$ cat src/rtl/lutram_cfg_ctrl_pkg.sv
// Shared definitions for the LUTRAM configuration controller.
// Optional readback verification is compiled in with LUTRAM_CFG_VERIFY_EN.
package lutram_cfg_ctrl_pkg;

   localparam int DEF_NUM_LUTS = 8;
   localparam int DEF_K        = 6;

   typedef enum logic [2:0] {
      ST_IDLE,
      ST_LOAD,
      ST_WRITE,
`ifdef LUTRAM_CFG_VERIFY_EN
      ST_VERIFY,
`endif
      ST_DONE
   } state_t;

   // Cycles from the start request through the cfg_done pulse, both inclusive,
   // when cfg_data is offered as soon as the controller asks for it.
   function automatic int cfg_latency(input int num_luts, input int k);
`ifdef LUTRAM_CFG_VERIFY_EN
      return num_luts * ((2 ** k) + 1) + 2 + num_luts * (2 ** k);
`else
      return num_luts * ((2 ** k) + 1) + 2;
`endif
   endfunction

   localparam int CFG_LATENCY = cfg_latency(DEF_NUM_LUTS, DEF_K);

endpackage

$ cat src/rtl/lutram_cfg_ctrl_if.sv
// Bus between the configuration source, the controller and the LUTRAM array.
// Readback ports exist only when LUTRAM_CFG_VERIFY_EN is defined.
interface lutram_cfg_ctrl_if
   import lutram_cfg_ctrl_pkg::*;
#(
   parameter int NUM_LUTS = DEF_NUM_LUTS,
   parameter int K        = DEF_K
);

   logic                  start;
   logic [(2**K)-1:0]     cfg_data;
   logic                  cfg_valid;
   logic                  cfg_ready;
   logic [K-1:0]          lut_a;
   logic                  lut_d;
   logic [NUM_LUTS-1:0]   lut_we;
   logic                  busy;
   logic                  cfg_done;
`ifdef LUTRAM_CFG_VERIFY_EN
   logic [K-1:0]          lut_dpra;
   logic [NUM_LUTS-1:0]   lut_dpo;
   logic                  cfg_error;
`endif

`ifdef LUTRAM_CFG_VERIFY_EN
   modport master (
      output start, cfg_data, cfg_valid, lut_dpo,
      input  cfg_ready, lut_a, lut_d, lut_we, busy, cfg_done, lut_dpra, cfg_error
   );

   modport slave (
      input  start, cfg_data, cfg_valid, lut_dpo,
      output cfg_ready, lut_a, lut_d, lut_we, busy, cfg_done, lut_dpra, cfg_error
   );
`else
   modport master (
      output start, cfg_data, cfg_valid,
      input  cfg_ready, lut_a, lut_d, lut_we, busy, cfg_done
   );

   modport slave (
      input  start, cfg_data, cfg_valid,
      output cfg_ready, lut_a, lut_d, lut_we, busy, cfg_done
   );
`endif

endinterface

$ cat src/rtl/lutram_cfg_addr_cnt.sv
// K-bit LUTRAM address counter; tc flags the last address so the
// controller knows the next increment wraps back to zero.
module lutram_cfg_addr_cnt
   import lutram_cfg_ctrl_pkg::*;
#(
   parameter int K = DEF_K
) (
   input  logic         clk,
   input  logic         rst,
   input  logic         clear,
   input  logic         enable,
   output logic [K-1:0] addr,
   output logic         tc
);

   // Clear wins over enable so a fresh LUT always starts at address zero.
   always_ff @(posedge clk) begin
      if (rst || clear) begin
         addr <= '0;
      end else if (enable) begin
         addr <= addr + K'(1);
      end
   end

   assign tc = &addr;

endmodule

$ cat src/rtl/lutram_cfg_ctrl.sv
// Sequences NUM_LUTS LUTRAMs: takes one truth table per LUT and serialises
// it into 2**K single-bit write strobes. Defining LUTRAM_CFG_VERIFY_EN adds
// a readback pass per LUT that raises a sticky cfg_error on any mismatch.
module lutram_cfg_ctrl
   import lutram_cfg_ctrl_pkg::*;
#(
   parameter int NUM_LUTS = DEF_NUM_LUTS,
   parameter int K        = DEF_K
) (
   input logic              clk,
   input logic              rst,
   lutram_cfg_ctrl_if.slave bus
);

   localparam int DEPTH = 2 ** K;
   localparam int IDX_W = (NUM_LUTS > 1) ? $clog2(NUM_LUTS) : 1;
   localparam logic [IDX_W-1:0] LAST_IDX = IDX_W'(NUM_LUTS - 1);

   state_t             state_q;
   state_t             state_d;
   logic [IDX_W-1:0]   lut_idx_q;
   logic [IDX_W-1:0]   lut_idx_d;
   logic [DEPTH-1:0]   shadow_q;
   logic               load_shadow;
   logic               cnt_clear;
   logic               cnt_en;
   logic [K-1:0]       addr;
   logic               addr_tc;
`ifdef LUTRAM_CFG_VERIFY_EN
   logic               cfg_error_q;
   logic               err_set;
`endif

   lutram_cfg_addr_cnt #(
      .K (K)
   ) u_addr_cnt (
      .clk    (clk),
      .rst    (rst),
      .clear  (cnt_clear),
      .enable (cnt_en),
      .addr   (addr),
      .tc     (addr_tc)
   );

   // State, current LUT index and the captured truth table; reset beats everything.
   always_ff @(posedge clk) begin
      if (rst) begin
         state_q   <= ST_IDLE;
         lut_idx_q <= '0;
         shadow_q  <= '0;
`ifdef LUTRAM_CFG_VERIFY_EN
         cfg_error_q <= 1'b0;
`endif
      end else begin
         state_q   <= state_d;
         lut_idx_q <= lut_idx_d;
         if (load_shadow) begin
            shadow_q <= bus.cfg_data;
         end
`ifdef LUTRAM_CFG_VERIFY_EN
         if (err_set) begin
            cfg_error_q <= 1'b1;
         end
`endif
      end
   end

`ifdef LUTRAM_CFG_VERIFY_EN
   assign bus.cfg_error = cfg_error_q;
`endif

   // Next-state and Moore outputs; every output idles at zero outside its own state.
   always_comb begin
      state_d       = state_q;
      lut_idx_d     = lut_idx_q;
      load_shadow   = 1'b0;
      cnt_clear     = 1'b0;
      cnt_en        = 1'b0;
      bus.cfg_ready = 1'b0;
      bus.lut_a     = '0;
      bus.lut_d     = 1'b0;
      bus.lut_we    = '0;
      bus.busy      = (state_q != ST_IDLE);
      bus.cfg_done  = 1'b0;
`ifdef LUTRAM_CFG_VERIFY_EN
      bus.lut_dpra  = '0;
      err_set       = 1'b0;
`endif

      case (state_q)
         ST_IDLE: begin
            if (bus.start) begin
               lut_idx_d = '0;
               state_d   = ST_LOAD;
            end
         end

         ST_LOAD: begin
            bus.cfg_ready = 1'b1;
            if (bus.cfg_valid) begin
               load_shadow = 1'b1;
               cnt_clear   = 1'b1;
               state_d     = ST_WRITE;
            end
         end

         ST_WRITE: begin
            bus.lut_a  = addr;
            bus.lut_d  = shadow_q[addr];
            bus.lut_we = NUM_LUTS'(1) << lut_idx_q;
            cnt_en     = 1'b1;
            if (addr_tc) begin
`ifdef LUTRAM_CFG_VERIFY_EN
               state_d = ST_VERIFY;
`else
               if (lut_idx_q == LAST_IDX) begin
                  state_d = ST_DONE;
               end else begin
                  lut_idx_d = lut_idx_q + IDX_W'(1);
                  state_d   = ST_LOAD;
               end
`endif
            end
         end

`ifdef LUTRAM_CFG_VERIFY_EN
         ST_VERIFY: begin
            bus.lut_dpra = addr;
            cnt_en       = 1'b1;
            if (bus.lut_dpo[lut_idx_q] != shadow_q[addr]) begin
               err_set = 1'b1;
            end
            if (addr_tc) begin
               if (lut_idx_q == LAST_IDX) begin
                  state_d = ST_DONE;
               end else begin
                  lut_idx_d = lut_idx_q + IDX_W'(1);
                  state_d   = ST_LOAD;
               end
            end
         end
`endif

         ST_DONE: begin
            bus.cfg_done = 1'b1;
            state_d      = ST_IDLE;
         end

         default: begin
            state_d = ST_IDLE;
         end
      endcase
   end

endmodule
$ cat src/flat_wrapper.sv
// flat-port wrapper written by rule: the top's interface ports become plain ports
module lutram_cfg_ctrl_flat import lutram_cfg_ctrl_pkg::*;
#(
   parameter int NUM_LUTS = DEF_NUM_LUTS,
   parameter int K        = DEF_K
)
  (clk, rst, bus_start, bus_cfg_data, bus_cfg_valid, bus_cfg_ready, bus_lut_a, bus_lut_d, bus_lut_we, bus_busy, bus_cfg_done);
  lutram_cfg_ctrl_if #(.NUM_LUTS(NUM_LUTS), .K(K)) bus_i ();
  input logic clk;
  input logic rst;
  input wire logic [$bits(bus_i.start)-1:0] bus_start;
  input wire logic [$bits(bus_i.cfg_data)-1:0] bus_cfg_data;
  input wire logic [$bits(bus_i.cfg_valid)-1:0] bus_cfg_valid;
  output wire logic [$bits(bus_i.cfg_ready)-1:0] bus_cfg_ready;
  output wire logic [$bits(bus_i.lut_a)-1:0] bus_lut_a;
  output wire logic [$bits(bus_i.lut_d)-1:0] bus_lut_d;
  output wire logic [$bits(bus_i.lut_we)-1:0] bus_lut_we;
  output wire logic [$bits(bus_i.busy)-1:0] bus_busy;
  output wire logic [$bits(bus_i.cfg_done)-1:0] bus_cfg_done;
  assign bus_i.start = bus_start;
  assign bus_i.cfg_data = bus_cfg_data;
  assign bus_i.cfg_valid = bus_cfg_valid;
  assign bus_cfg_ready = bus_i.cfg_ready;
  assign bus_lut_a = bus_i.lut_a;
  assign bus_lut_d = bus_i.lut_d;
  assign bus_lut_we = bus_i.lut_we;
  assign bus_busy = bus_i.busy;
  assign bus_cfg_done = bus_i.cfg_done;
  lutram_cfg_ctrl #(.NUM_LUTS(NUM_LUTS), .K(K)) u_core (.clk(clk), .rst(rst), .bus(bus_i));
endmodule
$ cat config.mk
export PLATFORM = ihp-sg13g2
export DESIGN_NAME = lutram_cfg_ctrl_flat
export DESIGN_NICKNAME = d
export VERILOG_FILES = /design/src/rtl/lutram_cfg_ctrl_pkg.sv /design/src/rtl/lutram_cfg_ctrl_if.sv /design/src/rtl/lutram_cfg_addr_cnt.sv /design/src/rtl/lutram_cfg_ctrl.sv /design/src/flat_wrapper.sv
export SDC_FILE = /design/constraint.sdc
export NUM_CORES = 1
export LEC_CHECK = 0
export BUFFER_PORTS_ARGS = -buffer_cell sg13g2_buf_2
export CORE_MARGIN = 25
export CORE_UTILIZATION = 30
export DETAILED_ROUTE_END_ITERATION = 8
export HOLD_SLACK_MARGIN = 0.1
export SLEW_MARGIN = 20
export SYNTH_ARGS = -nofsm -noshare
export SYNTH_HDL_FRONTEND = slang
export SYNTH_SLANG_ARGS = --single-unit
$ cat constraint.sdc
create_clock -name clk -period 1.5 [get_ports clk]
set_clock_uncertainty 0.2 [all_clocks]
set_input_delay 0.075 -clock clk [delete_from_list [all_inputs] [get_ports clk]]
set_output_delay 0.075 -clock clk [all_outputs]
set_load 0.02 [all_outputs]
==> results of run 1 <==
-- metal layers --
metal	global-route usage	up-vias
Metal5	0	-
Metal4	0.00137	0
Metal3	0.0827	66
Metal2	0.139	1661
Metal1	-	1974
-- cell usage after synthesis --
cell      instances
nor2_1           13
buf_4             1
nor2b_1           2
nor4_1            3
a22oi_1           2
nand3b_1          1
nand3_1           1
o21ai_1           4
buf_2             9
xor2_1            1
buf_1            19
nor3_2            1
mux4_1           14
nor3_1           12
nand4_1           8
nor2b_2           2
xnor2_1           5
dfrbpq_1         75
tiehi             1
a21oi_1          72
and2_1            6
nand2_1         137
nand2b_1          9
buf_16            2
mux2_1            7
or2_1             2
buf_8             3
inv_1             4
and4_1            1
-- area by class of cell --
type | instances | area share
flip-flops and latches | 75 | 0.347
inverters | 4 | 0.00223
clock inverters | 5 | 0.00257
repair buffers | 221 | 0.238
clock buffers | 17 | 0.0707
tie cells | 75 | 0.0514
multi-input cells | 303 | 0.288
-- sequential cells by signal, summed over array words and instances (netlist names) --
| name | count |
|---|---|
| u_core.lut_idx_q | 3 |
| u_core.shadow_q | 64 |
| u_core.state_q | 2 |
| u_core.u_addr_cnt.addr | 6 |
-- cells by family after synthesis --
| kind of cell | share of synthesized area |
|---|---|
| DFF | 0.516 |
| xor gates and xnor gates | 0.0122 |
| buffers and inverters | 0.0586 |
| other | 0.00102 |
| muxes | 0.0927 |
| and+or+nand+nor | 0.220 |
| AOI/OAI and AO/OA | 0.0998 |
-- where the power goes --
| part | switching, mW | internal [mW] |
|---|---|---|
| clock network | 0.676 | 1.60 |
| registers | 0.0237 | 2.79 |
| logic | 0.169 | 0.231 |
-- worst paths after layout --
check,slack [ns],start,cells after the start,endpoint
worst max register to register,0.08,u_core.u_addr_cnt.addr[0],8,u_core.lut_idx_q[0]
worst max-delay path,-0.17,u_core.u_addr_cnt.addr[1],7,bus_lut_d
worst min-delay path,0.1,u_core.shadow_q[29],2,u_core.shadow_q[29]
worst min register to register,0.1,u_core.shadow_q[29],2,u_core.shadow_q[29]
-- worst max-delay path, cell delays in order (launching register included) --
cell	delay, ns
dfrbpq_1	0.18
buf_4	0.13
mux4_1	0.24
mux2_1	0.14
nor4_1	0.12
nor3_1	0.07
and4_1	0.13
buf_8	0.09
-- through the flow --
stage	TNS (ns)	setup WS [ns]	hold slack (ns)	util	std cells
2_1_floorplan	0	0.190	-0.0192	-	491
3_3_place_gp	0	0.0774	0.0490	0.365	596
3_5_place_dp	0	0.0208	0.0542	0.366	597
4_1_cts	-0.188	-0.188	0.101	0.453	694
5_1_grt	-0.256	-0.248	0.107	0.456	700
6_report	-0.172	-0.172	0.0987	0.456	700
-- what timing repair did --
item,CTS,global route
pin swaps,2,4
hold buffers,72,1
endpoints found under the setup margin,6,14
endpoints found under the hold margin,75,1
gates cloned,0,0
setup buffers,3,5
resized for setup,9,8
-- cells in the final DEF (no fill, tap or decap), drive strengths merged --
| master | Yosys | routed |
|---|---|---|
| buf | 34 | 165 |
| nand2 | 137 | 137 |
| tiehi | 1 | 75 |
| dfrbpq | 75 | 75 |
| dlygate4sd3 | 0 | 73 |
| a21oi | 72 | 72 |
| mux4 | 14 | 14 |
| nor3 | 13 | 13 |
| nor2 | 13 | 13 |
| nand2b | 9 | 9 |
| inv | 4 | 9 |
| nand4 | 8 | 8 |
| mux2 | 7 | 7 |
| and2 | 6 | 6 |
| xnor2 | 5 | 5 |
| o21ai | 4 | 4 |
| nor2b | 4 | 4 |
| nor4 | 3 | 3 |
| or2 | 2 | 2 |
| a22oi | 2 | 2 |
| nand3 | 1 | 1 |
| and4 | 1 | 1 |
| xor2 | 1 | 1 |
| nand3b | 1 | 1 |
==> run metrics, run 1 <==
#FFs+latches synth=75; Final GP Congestion=0.528; outcome=finished with violations; multi-input logic area=0.00305 sq mm; total I/O pin count=86; starting density of the core=0.307; Critical Path AT=1.40 ns; mapped cell area=0.00713 sq mm; Die Y=204 microns; maximum vdd drop=0.0478 V; Post-Route WL=16700 microns; Metal3 wire length=7140 microns; Via density=5.29; Critical Path Start Type=flip-flop; Core Region=0.0232 sq mm; register area share after synthesis=0.516; Clock Latency Late Sink=0.30 ns; Pleak=860 nW; Pre-Repair DR Iteration Count=4; Worst-path clk slew=0.03 ns; share of the synthesized area in the top cell type=0.516; CTS max path bufs=2; final period utilization=1.11; DR iter-0 viols=156; main area contributors after synthesis=dfrbpq_1 (52%), nand2_1 (14%), a21oi_1 (9.2%); drt wl/cell=23.8 microns; Metal2 WL=9120 microns; root buffer cell=buf_8; Rows=40; Setup crit end kind=output port; Total GRT Usage=0.0542; share of cells above drive strength 1=0.189; Total Power=5.50 mW; YS warnings=1; pin count of the biggest net entering global routing=17; Reg area=0.00368 sq mm; synth unique cells=29; final worst slack=-0.172 ns; endpoints failing setup=1; failing checks=fanout limit, setup timing; gr ovfl total=0; antenna-violating nets left=0; cell accounting for the most synthesized area=dfrbpq_1; Max Clk Rate=0.598 GHz; Cells after Synth=417; die extent in x=204 microns; TritonCTS clock tree=built; Avg Inst Size Synth=17.1 sq um; vias=3701; DRC=0; Die ar.=0.0417 sq mm; Fillers=1392; Tmin final=1.67 ns; H-tree Lvls=4; WL Metal4=434 microns; max-cap violations=0; Sink Count=75; final net count=765; first-pass GRT wire length=25900 microns; # Taps=0; Antenna Diode Count=0; vias in the first global route=3979; Final Hold Vio Count=0; Setup CP Type=reg -> out; Buffers on Ports=85; Num CTS Buffers=17; RSZ-0062 raised after global routing=yes; PD cells=519 mW/mm^2; initial antenna violation count=0; DR top layer=Metal4; Synth-to-Final Area Change=48.7%; Post-Layout Inst Area=0.0106 sq mm; Final Max Tran Viols=0; Data required, critical path=1.22 ns; placed inst area=0.00849 sq mm; Critical Path Fanout Max=6; post-DP HPWL=13100 microns; Hold/Removal Path Class=reg -> reg; Slew headroom=0.910; Slew @ Worst Pin=0.226 ns; pins over their fanout limit=1
(Power assumes the default switching activity.)
==> inputs of run 2 (changes only) <==
--- a/config.mk
+++ b/config.mk
@@ -7,9 +7,11 @@
 export LEC_CHECK = 0
 export BUFFER_PORTS_ARGS = -buffer_cell sg13g2_buf_2
 export CORE_MARGIN = 25
-export CORE_UTILIZATION = 30
+export CORE_UTILIZATION = 57
+export CTS_BUF_LIST = sg13g2_buf_4
 export DETAILED_ROUTE_END_ITERATION = 8
 export HOLD_SLACK_MARGIN = 0.1
+export PLACE_DENSITY = 0.84
 export SLEW_MARGIN = 20
 export SYNTH_ARGS = -nofsm -noshare
 export SYNTH_HDL_FRONTEND = slang
==> constraint.sdc (replaced) <==
create_clock -name clk -period 1.5 [get_ports clk]
set_clock_uncertainty 0.2 [all_clocks]
set_input_delay 0.3 -clock clk [delete_from_list [all_inputs] [get_ports clk]]
set_output_delay 0.3 -clock clk [all_outputs]
set_load 0.02 [all_outputs]
==> run 2 against run 1 <==
Against the previous run: the run still ends with fanout limit, setup timing unresolved; fmax down 13%; critical path depth rose by 1; die area down 37%; combinational power increased by 8.0%; final cell count rose by 1.6%; hold slack better by 0.0059 ns; clock power down 60%; sequential power about the same; via count is 19% higher; count of clock-buffer cells in the layout unchanged; total power fell by 24%; register-to-register slack lost 0.19 ns.
==> run metrics, run 2 (synthesized netlist as in run 1, its figures left out) <==
Final Hold Vio Count=0 (unchanged); Rows=29 (-28%); Reg2Reg Setup Slack=-0.11 ns (-0.19 ns); switch share=0.173 (+0.0152); setup TNS=-1.13 ns (-0.963 ns); DRC=0 (unchanged); Critical Path AT=1.42 ns (+0.02 ns); Final GP Congestion=0.538 (+1.9%); Crit-path slowest cell=dfrbpq_2; Antenna Diode Count=0 (unchanged); most frequent CP cell=nand4_1; DR top layer=Metal5; Post-Route WL=20900 microns (+25%); Metal2 WL=11400 microns (+24%); Die ar.=0.0262 sq mm (-37%); RSZ-0062 raised after global routing=yes; P_sw=721 uW (-17%); Sequential Power Share=0.676 (+0.164); root buffer cell=buf_4; Data required, critical path=1.00 ns (-0.22 ns); Synth-to-Final Area Change=46.4%; Setup crit end kind=output port; Largest register FFs=64 (unchanged); Pint=3.44 mW (-26%); share of cells above drive strength 1=0.229 (+0.0407); post-DP HPWL=12600 microns (-3.7%); Layout Cells excl Fill=711 (+1.6%); Slew @ Worst Pin=0.290 ns (+0.0636 ns); Slew headroom=0.884 (-0.0254); DR iter-0 viols=475 (+200%); Sink Count=75 (unchanged); final worst slack=-0.423 ns (-0.252 ns); vias in the first global route=4063 (+2.1%); Combinational Power Share=0.104 (+0.031); PD cells=399 mW/mm^2 (-23%); starting density of the core=0.584 (+0.277); Max Clk Rate=0.520 GHz (-13%); Pleak=202 nW (-76%); Setup CP Type=reg -> out; Critical Path Fanout Max=4 (-2); Final Max Tran Viols=0 (unchanged); Pre-Repair DR Iteration Count=5 (+1); hold path depth=2 (unchanged); final period utilization=1.28 (+0.168); pins over their fanout limit=1 (unchanged); final net count=776 (+1.4%); first-pass GRT wire length=28900 microns (+12%); Total Power=4.16 mW (-24%); DP Cell Count=609 (+2.0%); worst hold start=u_core.shadow_q[42]; reg2reg end=u_core.lut_idx_q[2]; worst reg2reg path depth=9 (+1); max-cap violations=0 (unchanged); Metal3 wire length=7730 microns (+8.3%); Hold/Removal Path Class=reg -> reg; commonest non-fill, non-tap cell in the layout=nand2_1; Tmin final=1.92 ns (+0.252 ns); initial antenna violation count=0 (unchanged); Total GRT Usage=0.0985 (+0.0443); Buffers on Ports=85 (unchanged); Num CTS Buffers=17 (unchanged); CTS max path bufs=2 (unchanged); crit-path max cell delay=0.20 ns (-0.04 ns); Worst-path clk slew=0.05 ns (+0.02 ns); H-tree Lvls=4 (unchanged); WL Metal4=1810 microns (+320%); Clock power frac=0.220 (-0.195); Critical Path Start Type=flip-flop; Core Region=0.0122 sq mm (-47%); vias=4396 (+19%); Cell Chain, Critical Path=buf_8 -> inv_1 -> buf_2 -> nand4_1 -> nand4_1 -> nand4_1 -> and4_1 -> buf_8; maximum vdd drop=0.00881 V (-82%); # Taps=0 (unchanged); Via density=6.18 (+17%); failing checks=fanout limit, setup timing; Die Y=162 microns (-21%); die extent in x=162 microns (-21%); Reg with most FFs=u_core.shadow_q; Clock Latency Late Sink=0.29 ns (about the same); endpoints failing setup=14 (+13); commonest cells after routing, fill and taps aside=nand2_1 (136), buf_2 (93), tiehi (75); WHS=0.105 ns (+0.00585 ns); reg-to-reg startpoint=u_core.u_addr_cnt.addr[0]; Hold Path End=u_core.shadow_q[42]; pin count of the biggest net entering global routing=17 (unchanged); antenna-violating nets left=0 (unchanged); drt wl/cell=29.4 microns (+23%); gr ovfl total=0 (unchanged); biggest regs=u_core.shadow_q x64, u_core.u_addr_cnt.addr x6, u_core.lut_idx_q x3; total I/O pin count=86 (unchanged); outcome=finished with violations; TritonCTS clock tree=built
-- run 2: cell count changes in the layout (fill, tap and decap cells not counted), sizes merged --
| cell | previous run | this run |
|---|---|---|
| buf | 165 | 184 |
| dlygate4sd3 | 73 | 65 |
-- run 2: timing repair --
item / 4_1_cts / 5_1_grt
hold buffers: 65 / 0
endpoints found under the hold margin: 65 / 0
pin swaps: 6 / 10
gates resized for setup: 21 / 36
setup endpoints to repair: 20 / 21
setup buffers: 3 / 12
-- run 2: power by group through the flow --
stage / Clock [mW] / Combinational, mW / Sequential [mW]
2_1_floorplan: 0 / 0.163 / 2.83
3_3_place_gp: 0 / 0.262 / 2.84
3_5_place_dp: 0 / 0.273 / 2.84
4_1_cts: 0.883 / 0.382 / 2.81
5_1_grt: 0.985 / 0.464 / 2.81
6_report: 0.917 / 0.432 / 2.81
-- run 2: cell type report --
cell class	count	area [sq um]
inverters	4	23.6
tie cells	75	544
flip-flops and latches	75	3690
multi-input cells	303	3150
clock buffers	17	247
repair buffers	232	2750
clock inverters	5	27.2
fillers	388	1780
-- run 2: metrics by stage --
step / setup WS, ns / utilization / instance area [sq um]
floorplan: 0.00366 / - / 7660
global route: -0.495 / 0.854 / 10400
detailed placement: -0.0968 / 0.705 / 8610
finish: -0.423 / 0.854 / 10400
CTS: -0.355 / 0.826 / 10100
global placement: -0.0598 / 0.705 / 8610
-- run 2: per-layer routing --
layer | vias to the layer above | track usage
Metal1 | 1993 | -
Metal2 | 2063 | 0.277
Metal3 | 336 | 0.130
Metal4 | 4 | 0.00555
Metal5 | - | 0
-- run 2: worst max path at each step --
stage                              start                  end  cells after the start
6_report       u_core.u_addr_cnt.addr[0]            bus_lut_d                      8
5_1_grt        u_core.u_addr_cnt.addr[1]            bus_lut_d                      8
4_1_cts        u_core.u_addr_cnt.addr[1]            bus_lut_d                      7
3_5_place_dp   u_core.u_addr_cnt.addr[0]  u_core.lut_idx_q[0]                      8
3_3_place_gp   u_core.u_addr_cnt.addr[0]            bus_lut_d                      7
2_1_floorplan  u_core.u_addr_cnt.addr[1]            bus_lut_d                      6
-- run 2: critical path, delay by kind of cell (launching register included) --
kind / cells / cell delay [ns]
AND/OR/NAND/NOR: 4 / 0.52
buffers and inverters: 4 / 0.40
flip-flops: 1 / 0.20
==> inputs of run 3 (changes only) <==
--- a/config.mk
+++ b/config.mk
@@ -7,11 +7,11 @@
 export LEC_CHECK = 0
 export BUFFER_PORTS_ARGS = -buffer_cell sg13g2_buf_2
 export CORE_MARGIN = 25
-export CORE_UTILIZATION = 57
+export CORE_UTILIZATION = 61
 export CTS_BUF_LIST = sg13g2_buf_4
 export DETAILED_ROUTE_END_ITERATION = 8
 export HOLD_SLACK_MARGIN = 0.1
-export PLACE_DENSITY = 0.84
+export PLACE_DENSITY = 0.89
 export SLEW_MARGIN = 20
 export SYNTH_ARGS = -nofsm -noshare
 export SYNTH_HDL_FRONTEND = slang
==> constraint.sdc (replaced) <==
create_clock -name clk -period 2.5 [get_ports clk]
set_clock_uncertainty 0.2 [all_clocks]
set_input_delay 0.5 -clock clk [delete_from_list [all_inputs] [get_ports clk]]
set_output_delay 0.5 -clock clk [all_outputs]
set_load 0.02 [all_outputs]
==> run 3 against run 2 <==
Against the previous run: the run ends with fanout limit unresolved; first-iteration DRC count is 51% lower; hold slack worse by 0.0018 ns; total power is 43% lower; register-to-register slack gained 0.93 ns; sequential power shrank 40%; final cell count down 14%; final area decreased by 17%; global-route usage down 1.5 points; die area fell by 4.6%; clock power decreased by 44%; count of clock-buffer cells in the layout unchanged.
==> run metrics, run 3 (synthesized netlist as in run 1, its figures left out) <==
RSZ-0062 raised after global routing=no; Reg area=0.00367 sq mm (-0.30%); commonest cells after routing, fill and taps aside=nand2_1 (137), buf_2 (87), dfrbpq_1 (75), tiehi (75), a21oi_1 (72); PD cells=274 mW/mm^2 (-31%); # Taps=0 (unchanged); starting density of the core=0.626 (+0.0424); Sink Count=75 (unchanged); gr ovfl total=0 (unchanged); Max Clk Rate=0.434 GHz; Hold/Removal Path Class=reg -> reg; Pleak=211 nW (+4.4%); die extent in x=158 microns (-2.3%); initial antenna violation count=0 (unchanged); H-tree Lvls=4 (unchanged); Pre-Repair DR Iteration Count=5 (unchanged); hold buffer count at CTS=0 (-100%); placed inst area=0.00836 sq mm (-2.9%); outcome=finished with violations; maximum vdd drop=0.00373 V (-58%); post-CTS resize count=0 (-100%); Slew @ Worst Pin=0.260 ns (-0.0301 ns); Tmin final=2.31 ns; root buffer cell=buf_4; post-DP HPWL=12300 microns (-2.8%); Total GRT Usage=0.0840 (-0.0145); Largest register FFs=64 (unchanged); failing checks=fanout limit; DR iter-0 viols=232 (-51%); vias in the first global route=3564 (-12%); Total Power=2.36 mW (-43%); Final Core Density=0.759 (-0.0956); WHS=0.103 ns (-0.00182 ns); pins over their fanout limit=1 (unchanged); endpoints failing setup=0 (-14); Metal3 wire length=6170 microns (-20%); drt wl/cell=24.6 microns (-17%); Critical Path AT=1.61 ns (+0.19 ns); CTS max path bufs=2 (unchanged); Worst-path clk slew=0.04 ns (about the same); first-pass GRT wire length=23000 microns (-20%); Critical Path Fanout Max=8 (+4); Reg with most FFs=u_core.shadow_q; Synth-to-Final Area Change=21.2%; Antenna Diode Count=0 (unchanged); Post-Layout Inst Area=0.00863 sq mm (-17%); WL Metal4=733 microns (-60%); Clock Latency Late Sink=0.28 ns (about the same); Data required, critical path=1.80 ns (+0.80 ns); biggest regs=u_core.shadow_q x64, u_core.u_addr_cnt.addr x6, u_core.lut_idx_q x3; total I/O pin count=86 (unchanged); commonest non-fill, non-tap cell in the layout=nand2_1; # Post-CTS Setup Buffers=0 (-3); multi-input logic area=0.00303 sq mm (-4.0%); Setup crit end kind=output port; Fillers=506 (+30%); max-cap violations=0 (unchanged); vias=3433 (-22%); TritonCTS clock tree=built; Core Region=0.0114 sq mm (-6.8%); Metal2 WL=8030 microns (-29%); DRC=0 (unchanged); share of cells above drive strength 1=0.176 (-0.0533); final period utilization=0.923; pin count of the biggest net entering global routing=17 (unchanged); Die ar.=0.0250 sq mm (-4.6%); final net count=673 (-13%); Final Hold Vio Count=0 (unchanged); Die Y=158 microns (-2.3%); antenna-violating nets left=0 (unchanged); Buffers on Ports=85 (unchanged); Via density=5.65 (-8.7%); setup TNS=0 ns (+1.13 ns); Final Max Tran Viols=0 (unchanged); Final GP Congestion=0.527 (-2.0%); Rows=28 (-3.4%); Critical Path Start Type=flip-flop; Slew headroom=0.896 (+0.0120); Num CTS Buffers=17 (unchanged); Setup CP Type=reg -> out; Post-Route WL=14900 microns (-29%)
[run 3: final cells by class]
type	count	area share
Inverter	4	0.00252
Clock buffer	17	0.0286
Clock inverter	5	0.00315
Timing Repair Buffer	129	0.127
Tie cell	75	0.0630
Multi-Input combinational cell	303	0.350
Sequential cell	75	0.426
[run 3: worst paths after layout]
kind / startpoint / to / slack (ns) / depth (start not counted)
setup / recovery: u_core.u_addr_cnt.addr[0] / bus_lut_d / 0.19 / 7
hold / removal: u_core.shadow_q[5] / u_core.shadow_q[5] / 0.10 / 2
setup reg to reg: u_core.state_q[0] / u_core.shadow_q[9] / 0.82 / 6
hold reg to reg: u_core.shadow_q[5] / u_core.shadow_q[5] / 0.10 / 2
[run 3: stage by stage]
stage | setup WS (ns) | instances
2_1_floorplan | 0.804 | 491
3_3_place_gp | 0.512 | 586
3_5_place_dp | 0.422 | 586
4_1_cts | 0.111 | 608
5_1_grt | 0.0701 | 608
6_report | 0.193 | 608
[run 3: critical path: stages, from the launching register on]
cell and delay [ns]:
dfrbpq_1 0.31, buf_2 0.21, mux4_1 0.26, or2_1 0.12, nand4_1 0.05, nand4_1 0.14, and4_1 0.14, buf_2 0.10
[run 3: routing by layer]
| layer | track usage | vias up | share of wire |
|---|---|---|---|
| Metal5 | 0 | - | 0 |
| Metal4 | 0 | 0 | 0.049 |
| Metal3 | 0.122 | 118 | 0.41 |
| Metal2 | 0.227 | 1528 | 0.54 |
| Metal1 | - | 1787 | - |
[run 3: power breakdown]
group | total, mW | switching [mW] | internal, mW
logic | 0.159 | 0.0871 | 0.0718
clock network | 0.518 | 0.264 | 0.253
registers | 1.69 | 0.0182 | 1.67
